$ cat src/rtl/reg_file_pkg.sv
// Shared types and default sizes for the parametrised register file.
package reg_file_pkg;

    localparam int DEFAULT_DATA_W = 8;
    localparam int DEFAULT_ADDR_W = 4;

    typedef enum logic {
        RF_CLEAR,
        RF_RUN
    } rf_state_t;

endpackage

$ cat src/rtl/reg_file_clear_fsm.sv
// Clear sequencer: sweeps registers 1..NREGS-1 to zero after reset or on request,
// then holds RUN; also owns the sticky write-while-busy error flag.
module reg_file_clear_fsm
    import reg_file_pkg::*;
#(
    parameter int ADDR_W = DEFAULT_ADDR_W
) (
    input  logic              clk,
    input  logic              reset,
    input  logic              write_enable,
    input  logic              clr_req,
    output logic              ready,
    output logic              clr_we,
    output logic [ADDR_W-1:0] clr_addr,
    output logic              wr_err
);

    localparam logic [ADDR_W-1:0] FIRST_IDX = ADDR_W'(1);
    localparam logic [ADDR_W-1:0] LAST_IDX  = '1;

    rf_state_t         state, state_next;
    logic [ADDR_W-1:0] cnt, cnt_next;
    logic              wr_err_q, wr_err_next;

    always_ff @(posedge clk) begin
        if (reset) begin
            state    <= RF_CLEAR;
            cnt      <= FIRST_IDX;
            wr_err_q <= 1'b0;
        end else begin
            state    <= state_next;
            cnt      <= cnt_next;
            wr_err_q <= wr_err_next;
        end
    end

    // Exit is decided on the last index before any increment, so cnt never wraps to 0.
    always_comb begin
        state_next  = state;
        cnt_next    = cnt;
        wr_err_next = wr_err_q;
        ready       = 1'b0;
        clr_we      = 1'b0;
        clr_addr    = cnt;
        case (state)
            RF_CLEAR: begin
                clr_we = 1'b1;
                if (write_enable) begin
                    wr_err_next = 1'b1;
                end
                if (cnt == LAST_IDX) begin
                    state_next = RF_RUN;
                end else begin
                    cnt_next = cnt + 1'b1;
                end
            end
            RF_RUN: begin
                ready = 1'b1;
                if (clr_req) begin
                    state_next = RF_CLEAR;
                    cnt_next   = FIRST_IDX;
                end
            end
            default: begin
                state_next = RF_CLEAR;
                cnt_next   = FIRST_IDX;
            end
        endcase
    end

    assign wr_err = wr_err_q;

endmodule

$ cat src/rtl/reg_file_p.sv
// Parametrised CPU register file: two read ports with optional write bypass,
// register 0 reads as zero, mirrored output register, built-in clear sweep.
module reg_file_p
    import reg_file_pkg::*;
#(
    parameter int DATA_W  = DEFAULT_DATA_W,
    parameter int ADDR_W  = DEFAULT_ADDR_W,
    parameter int OUT_IDX = (2 ** ADDR_W) - 1,
    parameter bit BYPASS  = 1'b1
) (
    input  logic              clk,
    input  logic              reset,
    input  logic [ADDR_W-1:0] RA1,
    input  logic [ADDR_W-1:0] RA2,
    input  logic [ADDR_W-1:0] WA,
    input  logic [DATA_W-1:0] WD,
    input  logic              write_enable,
    input  logic              clr_req,
    output logic [DATA_W-1:0] RD1,
    output logic [DATA_W-1:0] RD2,
    output logic [DATA_W-1:0] cpu_out,
    output logic              ready,
    output logic              wr_err
);

    localparam int                NREGS    = 2 ** ADDR_W;
    localparam logic [ADDR_W-1:0] OUT_ADDR = ADDR_W'(OUT_IDX);

    logic [DATA_W-1:0] rf [NREGS];

    logic              clr_we;
    logic [ADDR_W-1:0] clr_addr;
    logic              mem_we;
    logic [ADDR_W-1:0] mem_addr;
    logic [DATA_W-1:0] mem_wd;

    reg_file_clear_fsm #(
        .ADDR_W(ADDR_W)
    ) u_clear_fsm (
        .clk         (clk),
        .reset       (reset),
        .write_enable(write_enable),
        .clr_req     (clr_req),
        .ready       (ready),
        .clr_we      (clr_we),
        .clr_addr    (clr_addr),
        .wr_err      (wr_err)
    );

    // The sweep owns the write port while clearing; normal writes only land in RUN.
    always_comb begin
        mem_we   = clr_we | (ready & write_enable & (WA != '0));
        mem_addr = clr_we ? clr_addr : WA;
        mem_wd   = clr_we ? '0 : WD;
    end

    always_ff @(posedge clk) begin
        if (mem_we && (mem_addr != '0)) begin
            rf[mem_addr] <= mem_wd;
        end
    end

    always_comb begin
        RD1 = '0;
        if (ready && (RA1 != '0)) begin
            if (BYPASS && write_enable && (WA == RA1)) begin
                RD1 = WD;
            end else begin
                RD1 = rf[RA1];
            end
        end
    end

    always_comb begin
        RD2 = '0;
        if (ready && (RA2 != '0)) begin
            if (BYPASS && write_enable && (WA == RA2)) begin
                RD2 = WD;
            end else begin
                RD2 = rf[RA2];
            end
        end
    end

    // Committed contents only; the bypass path deliberately does not reach cpu_out.
    always_comb begin
        cpu_out = '0;
        if (ready && (OUT_ADDR != '0)) begin
            cpu_out = rf[OUT_ADDR];
        end
    end

endmodule
$ cat config.mk
export PLATFORM = asap7
export DESIGN_NAME = reg_file_p
export DESIGN_NICKNAME = d
export VERILOG_FILES = /design/src/rtl/reg_file_pkg.sv /design/src/rtl/reg_file_clear_fsm.sv /design/src/rtl/reg_file_p.sv
export SDC_FILE = /design/constraint.sdc
export NUM_CORES = 1
export LEC_CHECK = 0
export BUFFER_PORTS_ARGS = -buffer_cell BUFx2_ASAP7_75t_R
export CORE_UTILIZATION = 53
export CORNER = BC
export DETAILED_ROUTE_END_ITERATION = 12
export GPL_TIMING_DRIVEN = 0
export PLACE_DENSITY = 0.73
export SYNTH_ARGS = -nofsm -noshare
export SYNTH_HDL_FRONTEND = slang
export SYNTH_SLANG_ARGS = --single-unit
export TNS_END_PERCENT = 1
$ cat constraint.sdc
# times in ps, capacitances in fF
create_clock -name clk -period 200 [get_ports clk]
set_input_delay 10 -clock clk [delete_from_list [all_inputs] [get_ports clk]]
set_output_delay 10 -clock clk [all_outputs]
set_load 0.5 [all_outputs]
# Word-level counts from Yosys, hierarchy flattened

Memory sizes are Yosys's and may differ from the RTL's.
Index checks and enable logic that the tools add are counted.

RAM bits: 128
Word-level logic and storage cells: 42
Memories: 1
Memory bits (read-only): 0
Flip-flop bits (word level): 6
Latch bits: 0

Memories:

| name | depth | bits a word | rd ports | clocked after memory_dff | wr ports | line             | source |
|---|---|---|---|---|---|---|---|
| rf   | 16    | 8           | 3        | 0                        | 1        | reg_file_p.sv:29 | `logic [DATA_W-1:0] rf [NREGS];` |

Muxes and demuxes: 17
Divide/modulo/power cells: 0
Magnitude comparators: 0
Bitwise operators: 4
Equal/unequal tests: 5
Multipliers: 0
$add $sub $neg: 1
Reductions and logical operators: 11
Shift operators: 0

Operator list:

| operator              | count |
|---|---|
| $mux W8               | 6 |
| $reduce_bool A4 Y1    | 4 |
| $mux W4               | 3 |
| $eq A4 B4 Y1          | 2 |
| $pmux W4 S2           | 1 |
| $mux W1               | 6 |
| $logic_and A1 B1 Y1   | 5 |
| $add A4 B1 Y4 const B | 1 |
| $eq A4 B4 Y1 const B  | 1 |
| $ne A2 B2 Y1 const B  | 2 |
| $reduce_and A2 Y1     | 2 |
| $and A1 B1 Y1         | 2 |
| $pmux W1 S2           | 1 |
| $not A1 Y1            | 1 |
| $or A1 B1 Y1          | 1 |

# Logic depth before layout (Yosys ltp)

Gate-level depths: netlist of the first run.

Depth in word-level cells: 7
Depth in mapped cells: 9
Mapped depth without buffers: 5

# Cells and area by module

A second synthesis of the first run with hierarchy kept.

Cells, all modules: 982
Area, all modules: 117.019 um2

By module, submodules not included:

| module             | area an instance (um2) | cells an instance | times used |
|---|---|---|---|
| reg_file_p         | 112.543                | 946               | 1 |
| reg_file_clear_fsm | 4.476                  | 36                | 1 |

# Worst setup path before layout of the first run

OpenSTA, ideal clock, no wires.

Kind: register to register
Start: register u_clear_fsm.cnt[3], in the netlist u_clear_fsm.clr_addr[3]
End: memory rf[11][7] (netlist name)
Data arrival time: 178.4 ps
Slack: 6.5 ps
Buffers on the path: 2
Clock period less this slack: 193.5 ps
Stages on the path, launching flop included: 8
Cells stage by stage: DFFHQNx1 > INVx1 > AO32x2 > BUFx6f > OAI21x1 > BUFx6f > NAND2x1 > OA21x2

Word-level cells in the longest chain between the ends: 5

RTL lines:

| element                       | line                     | source |
|---|---|---|
| start, declared               | reg_file_clear_fsm.sv:22 | `logic [ADDR_W-1:0] cnt, cnt_next;` |
| start signal, assigned        | reg_file_clear_fsm.sv:32 | `cnt <= cnt_next;` |
| $mux W4 *                     | reg_file_p.sv:53         | `mem_addr = clr_we ? clr_addr : WA;` |
| $reduce_bool A4 Y1            | reg_file_p.sv:58         | `if (mem_we && (mem_addr != '0)) begin` |
| $logic_and A1 B1 Y1           | reg_file_p.sv:58         |  |
| $mux W1                       | reg_file_p.sv:58         |  |
| $mux W1 (implied by the code) | reg_file_p.sv:59         | `rf[mem_addr] <= mem_wd;` |
| end, declared                 | reg_file_p.sv:29         |  |

Every way passes the cells marked *; elsewhere a longest branch is shown, timed or not.

==> flow_metrics.py, run 1 <==
metrics = {
    "status": {
        "status": "finished, violations left",
        "violations": "setup timing",
    },
    "critical_path": {
        "critPathLaunch": "rf[11][0]",
        "critPathRequiredTime_ps": 190,
        "worstSetupEndpoint": "RD2[0]",
        "cp-start-kind": "register",
        "cp_max_fo": 3,
        "crit_arrival_ps": 223,
        "end_kind": "primary output",
        "r2r-start": "u_clear_fsm.state",
        "setup.worst_path.class": "reg -> out",
        "reg2reg_to": "rf[4][5]",
        "reg2reg_slack_ps": -28,
        "r2r_cells": 10,
    },
    "timing": {
        "setup_ws_ps": -32.6,
        "maxSlewViolCount": 0,
        "max_freq_mhz": 4300,
        "timing.hold.ws_ps": 3.41,
        "finalCriticalPeriod_ps": 233,
        "fin_tns_setup_ps": -1793,
        "rsz0062_at_grt": "true",
        "tightest_slew_ps": 63.4,
        "period_share_pct": 116,
        "slew_headroom_pct": 80.2,
        "setup_viol": 122,
        "finalHoldViolations": 0,
        "fin_worst_skew_ps": 4.68,
    },
    "global_route": {
        "grt_pass1_vias": 8280,
        "grt_max_degree": 17,
        "grt-ovfl-total": 0,
        "grt_use_total_pct": 13.8,
        "grt_pass1_wl_mm": 4.76,
    },
    "finish": {
        "layout_common_cells": "160 x OA21x2, 152 x NAND2x1, 126 x DFFHQNx1",
        "layout-drive-gt1-share_pct": 46.1,
        "layout.nets": 1103,
        "utilization_pct": 62.4,
        "area_growth_pct": 15.4,
        "num_antenna_cells": 0,
        "final_common_cell": "OA21x2",
    },
    "clock_tree": {
        "clock-root-buffer": "BUFx4",
        "path_clk_slew_ps": 13,
        "clk_latency_ps": 64,
        "clock_sinks": 126,
        "cts_made_buffers": 17,
        "h-tree-depth": 4,
        "cts_tree": "done",
        "cts_max_path_buffers": 2,
    },
    "synthesis": {
        "yosysTopAreaCellShare_pct": 31.5,
        "yosysWarningCount": 2,
        "synth_area_um2": 117,
        "yosysUniqueCellTypes": 31,
        "avgSynthCellArea_um2": 0.119,
        "synth_fp_nets": 1006,
        "ys_ff_latch": 126,
        "syn_inst": 982,
        "synth_top_cell_by_area": "DFFHQNx1",
        "yosysSeqAreaShare_pct": 31.5,
        "yosys-top-cells-area": "DFFHQNx1 31%, OA21x2 14%, NAND2x1 12%",
    },
    "route": {
        "wire_per_inst_um": 2.71,
        "drtIter0Drc": 189,
        "m2_length_mm": 1.19,
        "firstDrtPassIters": 4,
        "routed-wl-m4_um": 413,
        "drcViolationCount": 0,
        "route.m3.wl_mm": 1.58,
        "num_vias": 9599,
        "ant_nets": 0,
        "routed_wl_mm": 3.25,
        "routed_via_density": 8.00,
    },
    "floorplan": {
        "core_area_um2": 216,
        "initial_core_util_pct": 54.1,
        "die_w_um": 16.8,
        "die-height_um": 16.8,
        "dieArea_um2": 283,
        "rows": 54,
        "num_io_pins": 50,
    },
    "power": {
        "peakVddDrop_v": 0.0114,
        "p_total_w": 0.00436,
        "comb_power_share_pct": 30.9,
        "p_sw_share_pct": 29.1,
        "clockPowerShare_pct": 28.5,
        "p_seq_share_pct": 40.6,
        "cellPowerDensity_nw_per_um2": 32400,
        "p_leak_nw": 98.1,
        "p_sw_w": 0.00127,
        "p_int_w": 0.00309,
    },
    "placement": {
        "hpwl_mm": 2.43,
        "gp_congestion": 0.658,
        "io_buffers": 45,
    },
    "hold_path": {
        "hold_path.class": "in -> reg",
    },
    "flow_run": {
        "cap_violations": 0,
    },
}
## metrics by stage
stage | setup slack, ps | instance area, um^2 | cells
2_1_floorplan | 6.54 | 117 | 982
3_3_place_gp | -10.4 | 123 | 1135
3_5_place_dp | -10.8 | 123 | 1135
4_1_cts | -32.4 | 134 | 1196
5_1_grt | -38.5 | 135 | 1200
6_report | -32.6 | 135 | 1200
## worst max-delay path, cell delays in order, from the launching register on
cell      delay (ps)
DFFHQNx1          46
NAND2x1            8
OA211x2           28
OR3x1             23
AO32x1            23
OA21x2            18
BUFx2             13
## cell usage after synthesis
library cell and instances:
AOI22x1 24, NOR2x2 1, OA21x2 160, DFFHQNx1 126, AO22x1 6, NAND2x1 154, XOR2x2 7, BUFx4f 2
OA31x2 1, AO32x1 25, AOI21x1 2, OR2x2 3, OR3x1 21, INVx2 2, BUFx6f 18, AO21x1 111
AO221x1 2, INVx1 65, NAND3x1 1, NOR2x1 32, AND2x2 74, NOR3x1 1, OA211x2 47, BUFx3 21
OR4x1 7, XNOR2x2 1, BUFx2 45, OAI21x1 4, AND3x1 17, NAND2x2 1, AO32x2 1
## kinds of logic after synthesis
family | Yosys count | share of synthesized area (%)
simple gates | 312 | 23.7
xor+xnor | 8 | 1.10
buf+inv | 153 | 9.37
flops | 126 | 31.5
compound gates | 383 | 34.3
## flip-flops by register name (all words and copies together), names as in the netlist
name / count
rf: 120
u_clear_fsm.state: 1
u_clear_fsm.wr_err: 1
u_clear_fsm.clr_addr: 4
## power groups by stage
| stage | logic [W] | registers [W] | clock network (W) |
|---|---|---|---|
| 2_1_floorplan | 0.00115 | 0.00174 | 0 |
| 3_3_place_gp | 0.00124 | 0.00180 | 0 |
| 3_5_place_dp | 0.00125 | 0.00180 | 0 |
| 4_1_cts | 0.00131 | 0.00177 | 0.00125 |
| 5_1_grt | 0.00139 | 0.00179 | 0.00128 |
| 6_report | 0.00135 | 0.00177 | 0.00124 |
## per-layer routing
metal,up-vias,GRT usage (%)
M7,-,0
M6,0,0
M1,3569,-
M4,67,4.24
M5,2,2.28
M3,755,27.9
M2,5206,32.6
## area by class of cell
| type | count | area (um^2) |
|---|---|---|
| Inverter | 67 | 2.96 |
| Clock inverter | 7 | 0.671 |
| Sequential cell | 126 | 36.7 |
| Tap cell | 108 | 3.15 |
| Timing Repair Buffer | 78 | 6.12 |
| Buffer | 86 | 10.0 |
| Fill cell | 1225 | 81.1 |
| Clock buffer | 25 | 5.50 |
| Multi-Input combinational cell | 703 | 69.4 |
## worst min-delay path by stage
stage	startpoint	end	slack, ps	cells past startpoint
6_report	WD[7]	rf[2][7]	3	4
5_1_grt	WD[4]	rf[15][4]	0.8	4
4_1_cts	WD[0]	rf[12][0]	0.7	4
3_5_place_dp	reset	u_clear_fsm.clr_addr[3]	27	2
3_3_place_gp	reset	u_clear_fsm.clr_addr[3]	27	2
2_1_floorplan	clr_req	u_clear_fsm.clr_addr[3]	19	2
## what timing repair did
item | CTS | global route
pin swaps | 10 | 9
setup buffers | 8 | 4
endpoints found under the setup margin | 51 | 111
hold endpoints to repair | 46 | 0
hold buffers | 21 | 0
resized for setup | 43 | 8
Power figures use the tool's default switching activity.
==> run 2: changes to the inputs <==
--- a/config.mk
+++ b/config.mk
@@ -6,6 +6,7 @@
 export NUM_CORES = 1
 export LEC_CHECK = 0
 export BUFFER_PORTS_ARGS = -buffer_cell BUFx2_ASAP7_75t_R
+export CORE_ASPECT_RATIO = 1.5
 export CORE_UTILIZATION = 53
 export CORNER = BC
 export DETAILED_ROUTE_END_ITERATION = 12
==> run 2 against run 1 <==
- worst setup slack worse by 4.9 ps
- core utilization down 0.34 points
- the run still ends with setup timing unresolved
- critical endpoint is now RD2[4]
- final cell count up 2.1%
- largest power group unchanged
- first-iteration DRC count up 16%
- sequential cell count unchanged
- largest cell class unchanged
==> flow_metrics.py, run 2 (synthesis results as in run 1) <==
metrics = {
    "finish": {
        "largest_reg_flops": 120,
        "layout-drive-gt1-share_pct": 45.9,
        "finalInstanceArea_um2": 135,
        "final_common_cell": "OA21x2",
        "layout.nets": 1102,
        "top_register": "rf",
        "layout_common_cells": "160 x OA21x2, 153 x NAND2x1, 126 x DFFHQNx1",
        "area_growth_pct": 15.9,
        "num_antenna_cells": 0,
        "utilization_pct": 62.1,
    },
    "floorplan": {
        "initial_core_util_pct": 53.6,
        "die_w_um": 14.1,
        "die-height_um": 20.2,
        "rows": 67,
        "core_area_um2": 218,
        "dieArea_um2": 285,
        "num_io_pins": 50,
    },
    "timing": {
        "fin_worst_skew_ps": 4.28,
        "finalCriticalPeriod_ps": 237,
        "setup_ws_ps": -37.5,
        "finalHoldViolations": 0,
        "tightest_slew_ps": 69.4,
        "maxSlewViolCount": 0,
        "fin_tns_setup_ps": -852,
        "rsz0062_at_grt": "true",
        "setup_viol": 71,
        "max_freq_mhz": 4210,
        "slew_headroom_pct": 78.3,
        "timing.hold.ws_ps": 3.17,
        "period_share_pct": 119,
    },
    "clock_tree": {
        "path_clk_slew_ps": 11,
        "h-tree-depth": 4,
        "cts_max_path_buffers": 2,
        "clock_sinks": 126,
        "cts_made_buffers": 17,
        "cts_tree": "done",
        "clock-root-buffer": "BUFx4",
        "clk_latency_ps": 64,
    },
    "critical_path": {
        "reg2reg_to": "rf[11][6]",
        "critPathLaunch": "rf[9][4]",
        "worstSetupEndpoint": "RD2[4]",
        "cp_max_fo": 3,
        "reg2reg_slack_ps": -20,
        "end_kind": "primary output",
        "r2r_cells": 9,
        "cp-start-kind": "register",
        "crit_arrival_ps": 227,
        "r2r-start": "u_clear_fsm.state",
        "setup.worst_path.class": "reg -> out",
        "critPathRequiredTime_ps": 190,
    },
    "status": {
        "violations": "setup timing",
        "status": "finished, violations left",
    },
    "power": {
        "peakVddDrop_v": 0.00887,
        "p_total_w": 0.00443,
        "p_leak_nw": 97.0,
        "cellPowerDensity_nw_per_um2": 32700,
    },
    "route": {
        "drtIter0Drc": 220,
        "ant_nets": 0,
        "num_vias": 9626,
        "firstDrtPassIters": 6,
        "wire_per_inst_um": 2.71,
        "routed_via_density": 7.86,
        "drcViolationCount": 0,
        "routed_wl_mm": 3.32,
    },
    "global_route": {
        "grt_pass1_vias": 8505,
        "grt-ovfl-total": 0,
        "grt_use_total_pct": 14.2,
        "grt_max_degree": 17,
        "grt_pass1_wl_mm": 4.82,
    },
    "placement": {
        "hpwl_mm": 2.50,
        "place_area_um2": 124,
        "gp_congestion": 0.637,
        "io_buffers": 45,
    },
    "hold_path": {
        "hold_path.class": "in -> reg",
    },
    "flow_run": {
        "cap_violations": 0,
    },
}
[run 2: cell count changes in the layout (fill, tap and decap cells not counted), sizes merged]
cell / delta
INV: -1
[run 2: final cells by class]
type | instances | area, um^2
buffer | 86 | 9.58
clock inverter | 6 | 0.569
tap | 134 | 3.91
timing repair buffer | 77 | 5.96
fill | 1239 | 82.6
inverter | 67 | 2.96
multi-input combinational | 703 | 69.4
sequential | 126 | 36.7
clock buffer | 26 | 6.05
[run 2: timing repair]
item | CTS | global route
gates resized for setup | 34 | 8
hold buffers | 22 | 0
gates cloned | 0 | 0
setup buffers | 6 | 4
endpoints found under the hold margin | 46 | 0
pin swaps | 6 | 10
endpoints found under the setup margin | 48 | 138
[run 2: routing by layer]
layer	wire length [um]	global-route usage [%]
M2	1080	29.6
M3	1750	31.4
M4	368	3.01
M5	124	4.42
M6	2	0
M7	0	0
[run 2: critical path, stage by stage, from the launching register on]
cell	delay (ps)
DFFHQNx1	45
NAND2x1	8
OA211x2	28
OR3x1	26
AO32x1	25
OA21x2	17
BUFx2	13
[run 2: worst min path at each step]
stage / start / slack, ps / cells past startpoint / end
3_3_place_gp: reset / 26 / 2 / u_clear_fsm.clr_addr[3]
5_1_grt: WD[4] / 0.8 / 4 / rf[15][4]
3_5_place_dp: reset / 26 / 2 / u_clear_fsm.clr_addr[3]
6_report: WD[4] / 3 / 4 / rf[13][4]
2_1_floorplan: clr_req / 19 / 2 / u_clear_fsm.clr_addr[3]
4_1_cts: WD[4] / 0.2 / 4 / rf[13][4]
[run 2: report_power, final]
part	leakage (nW)	switching, W	internal (W)
sequential	19.3	0.000300	0.00146
clock	6.33	0.000443	0.000883
combinational	71.4	0.000524	0.000818
[run 2: through the flow]
step	setup WS (ps)	cells
floorplan	6.54	982
global placement	-12.1	1161
detailed placement	-12.9	1161
CTS	-36.5	1221
global route	-41.3	1225
finish	-37.5	1225
==> run 3: changes to the inputs <==
--- a/config.mk
+++ b/config.mk
@@ -6,12 +6,15 @@
 export NUM_CORES = 1
 export LEC_CHECK = 0
 export BUFFER_PORTS_ARGS = -buffer_cell BUFx2_ASAP7_75t_R
+export CELL_PAD_IN_SITES_DETAIL_PLACEMENT = 0
+export CELL_PAD_IN_SITES_GLOBAL_PLACEMENT = 1
 export CORE_ASPECT_RATIO = 1.5
-export CORE_UTILIZATION = 53
+export CORE_UTILIZATION = 49
 export CORNER = BC
 export DETAILED_ROUTE_END_ITERATION = 12
 export GPL_TIMING_DRIVEN = 0
-export PLACE_DENSITY = 0.73
+export PLACE_DENSITY_LB_ADDON = 0.1
+export SKIP_LAST_GASP = 1
 export SYNTH_ARGS = -nofsm -noshare
 export SYNTH_HDL_FRONTEND = slang
 export SYNTH_SLANG_ARGS = --single-unit
==> run 3 against run 2 <==
- final cell count rose by 0.65%
- critical endpoint unchanged
- power fell by 3.9%
- clock power shrank 13%
- non-clock buffer count rose by 4
- register-to-register slack got worse by 10 ps
- cell area is 1.8% lower
- die area is 7.2% higher
- sequential share of layout area increased by 0.51 points
- worst setup slack gained 1.9 ps
- hold slack got worse by 1.1 ps
- the run still ends with setup timing unresolved
==> flow_metrics.py, run 3 (synthesis results as in run 1) <==
metrics = {
    "critical_path": {
        "cp.depth": 6,
        "reg2reg_to": "rf[3][6]",
        "reg2reg_slack_ps": -30,
        "r2r_cells": 10,
        "cp_slowest_cell": "DFFHQNx1",
        "end_kind": "primary output",
        "path_cells": "NAND2x1, OA211x2, OR3x1, AO32x1, OA21x2, BUFx2",
        "crit_arrival_ps": 226,
        "critPathRequiredTime_ps": 190,
        "setup.worst_path.class": "reg -> out",
        "cp-start-kind": "register",
        "path_delay_family": "compound AO/OA/AOI/OAI gates",
        "worstPathBufferInverterCount": 1,
        "cp_slowest_stage_delay_ps": 46,
        "r2r-start": "u_clear_fsm.state",
        "cp_max_fo": 3,
    },
    "route": {
        "firstDrtPassIters": 4,
        "routed_wl_mm": 3.53,
        "ant_nets": 0,
        "wire_per_inst_um": 2.86,
        "routed_via_density": 7.79,
        "drtIter0Drc": 149,
        "num_vias": 9602,
        "drcViolationCount": 0,
    },
    "timing": {
        "rsz0062_at_grt": "true",
        "fin_worst_skew_ps": 4.36,
        "maxSlewViolCount": 0,
        "slew_headroom_pct": 80.2,
        "finalCriticalPeriod_ps": 236,
        "tightest_slew_ps": 63.5,
        "setup_ws_ps": -35.6,
        "period_share_pct": 118,
        "setup_viol": 144,
        "fin_tns_setup_ps": -2121,
        "max_freq_mhz": 4240,
        "finalHoldViolations": 0,
    },
    "power": {
        "cellPowerDensity_nw_per_um2": 32100,
        "peakVddDrop_v": 0.00983,
        "clockPowerShare_pct": 27.3,
        "p_sw_share_pct": 29.2,
        "p_leak_nw": 91.7,
        "comb_power_share_pct": 31.5,
        "p_sw_w": 0.00124,
        "p_seq_share_pct": 41.3,
        "p_int_w": 0.00301,
    },
    "finish": {
        "final_common_cell": "OA21x2",
        "utilization_pct": 56.9,
        "layout-drive-gt1-share_pct": 45.4,
        "layout.nets": 1106,
        "top_register": "rf",
        "layout_common_cells": "160 x OA21x2, 154 x NAND2x1, 126 x DFFHQNx1",
        "largest_reg_flops": 120,
        "area_growth_pct": 13.7,
        "num_antenna_cells": 0,
        "fillCellCount": 1375,
    },
    "floorplan": {
        "rows": 69,
        "num_io_pins": 50,
        "core_area_um2": 233,
        "die-height_um": 20.9,
        "initial_core_util_pct": 50.0,
        "die_w_um": 14.6,
        "dieArea_um2": 305,
    },
    "clock_tree": {
        "clock-root-buffer": "BUFx4",
        "clk_latency_ps": 64,
        "clock_sinks": 126,
        "cts_made_buffers": 17,
        "cts_tree": "done",
        "h-tree-depth": 4,
        "path_clk_slew_ps": 13,
        "cts_max_path_buffers": 2,
    },
    "global_route": {
        "grt_use_total_pct": 14.1,
        "grt-ovfl-total": 0,
        "grt_pass1_vias": 8374,
        "grt_max_degree": 17,
        "grt_pass1_wl_mm": 5.08,
    },
    "placement": {
        "io_buffers": 45,
        "hpwl_mm": 2.64,
        "gp_congestion": 0.631,
    },
    "hold_path": {
        "hold_depth": 4,
        "min_to": "rf[13][4]",
        "hold_path.class": "in -> reg",
        "hold_start": "WD[4]",
    },
    "status": {
        "status": "finished, violations left",
        "violations": "setup timing",
    },
    "flow_run": {
        "cap_violations": 0,
    },
}
[run 3: changes by cell type in the layout (fill, tap and decap cells not counted), moves of 3 or more]
cell	previous run	this run
BUFx12f	9	0
BUFx4f	2	5
INVx3	2	5
AO22x1	3	6
BUFx2	108	115
AO22x2	3	0
BUFx3	24	32
[run 3: cell type report]
| type | instances | area [um^2] | share of cell area [%] |
|---|---|---|---|
| well taps | 138 | 4.02 | 3.03 |
| clock inverters | 6 | 0.467 | 0.352 |
| flip-flops and latches | 126 | 36.7 | 27.7 |
| clock buffers | 26 | 5.21 | 3.92 |
| plain buffers | 86 | 8.11 | 6.11 |
| multi-input cells | 703 | 69.1 | 52.1 |
| repair buffers | 81 | 6.08 | 4.58 |
| inverters | 67 | 2.96 | 2.23 |
[run 3: how the worst max path moves through the flow]
stage	start	slack, ps	to
4_1_cts	rf[9][2]	-36	RD1[2]
5_1_grt	rf[9][2]	-41	RD1[2]
2_1_floorplan	u_clear_fsm.clr_addr[3]	7	rf[11][7]
3_3_place_gp	u_clear_fsm.clr_addr[3]	-11	rf[11][7]
6_report	rf[9][4]	-36	RD2[4]
3_5_place_dp	u_clear_fsm.state	-13	rf[3][6]
[run 3: per-stage QoR]
step | instance area, um^2 | instances | hold slack (ps) | worst slack [ps] | power, W
2_1_floorplan | 117 | 982 | 19.5 | 6.54 | 0.00289
3_3_place_gp | 124 | 1165 | 26.1 | -11.0 | 0.00305
3_5_place_dp | 124 | 1165 | 26.3 | -12.6 | 0.00305
4_1_cts | 132 | 1229 | 0.981 | -36.2 | 0.00424
5_1_grt | 133 | 1233 | 1.22 | -40.9 | 0.00435
6_report | 133 | 1233 | 2.05 | -35.6 | 0.00426
[run 3: routing by layer]
| metal | vias up | routed length (um) | global-route usage [%] |
|---|---|---|---|
| M7 | - | 0 | 0 |
| M6 | 0 | 0 | 0 |
| M5 | 0 | 61 | 2.77 |
| M4 | 64 | 335 | 2.91 |
| M3 | 593 | 1900 | 31.6 |
| M2 | 5370 | 1230 | 30.2 |
| M1 | 3575 | - | - |
[run 3: repair_timing]
item | CTS | global route
hold buffers | 24 | 0
gates resized for setup | 7 | 0
hold endpoints to repair | 46 | 0
setup endpoints to repair | 66 | 145
setup buffers | 8 | 4
pin swaps | 1 | 1
[run 3: worst register-to-register path, delay by kind of cell (launching register included)]
kind	cells	stage delay, ps
AND/OR/NAND/NOR	2	21
buffers and inverters	5	98
AO/OA/AOI/OAI	3	62
flip-flops	1	39
[run 3: power groups by stage]
stage	logic (W)	clock network, W	registers [W]
after floorplan	0.00115	0	0.00174
after detailed placement	0.00127	0	0.00178
after CTS	0.00132	0.00116	0.00176
final	0.00134	0.00116	0.00176
after global placement	0.00126	0	0.00179
after global routing	0.00138	0.00119	0.00177
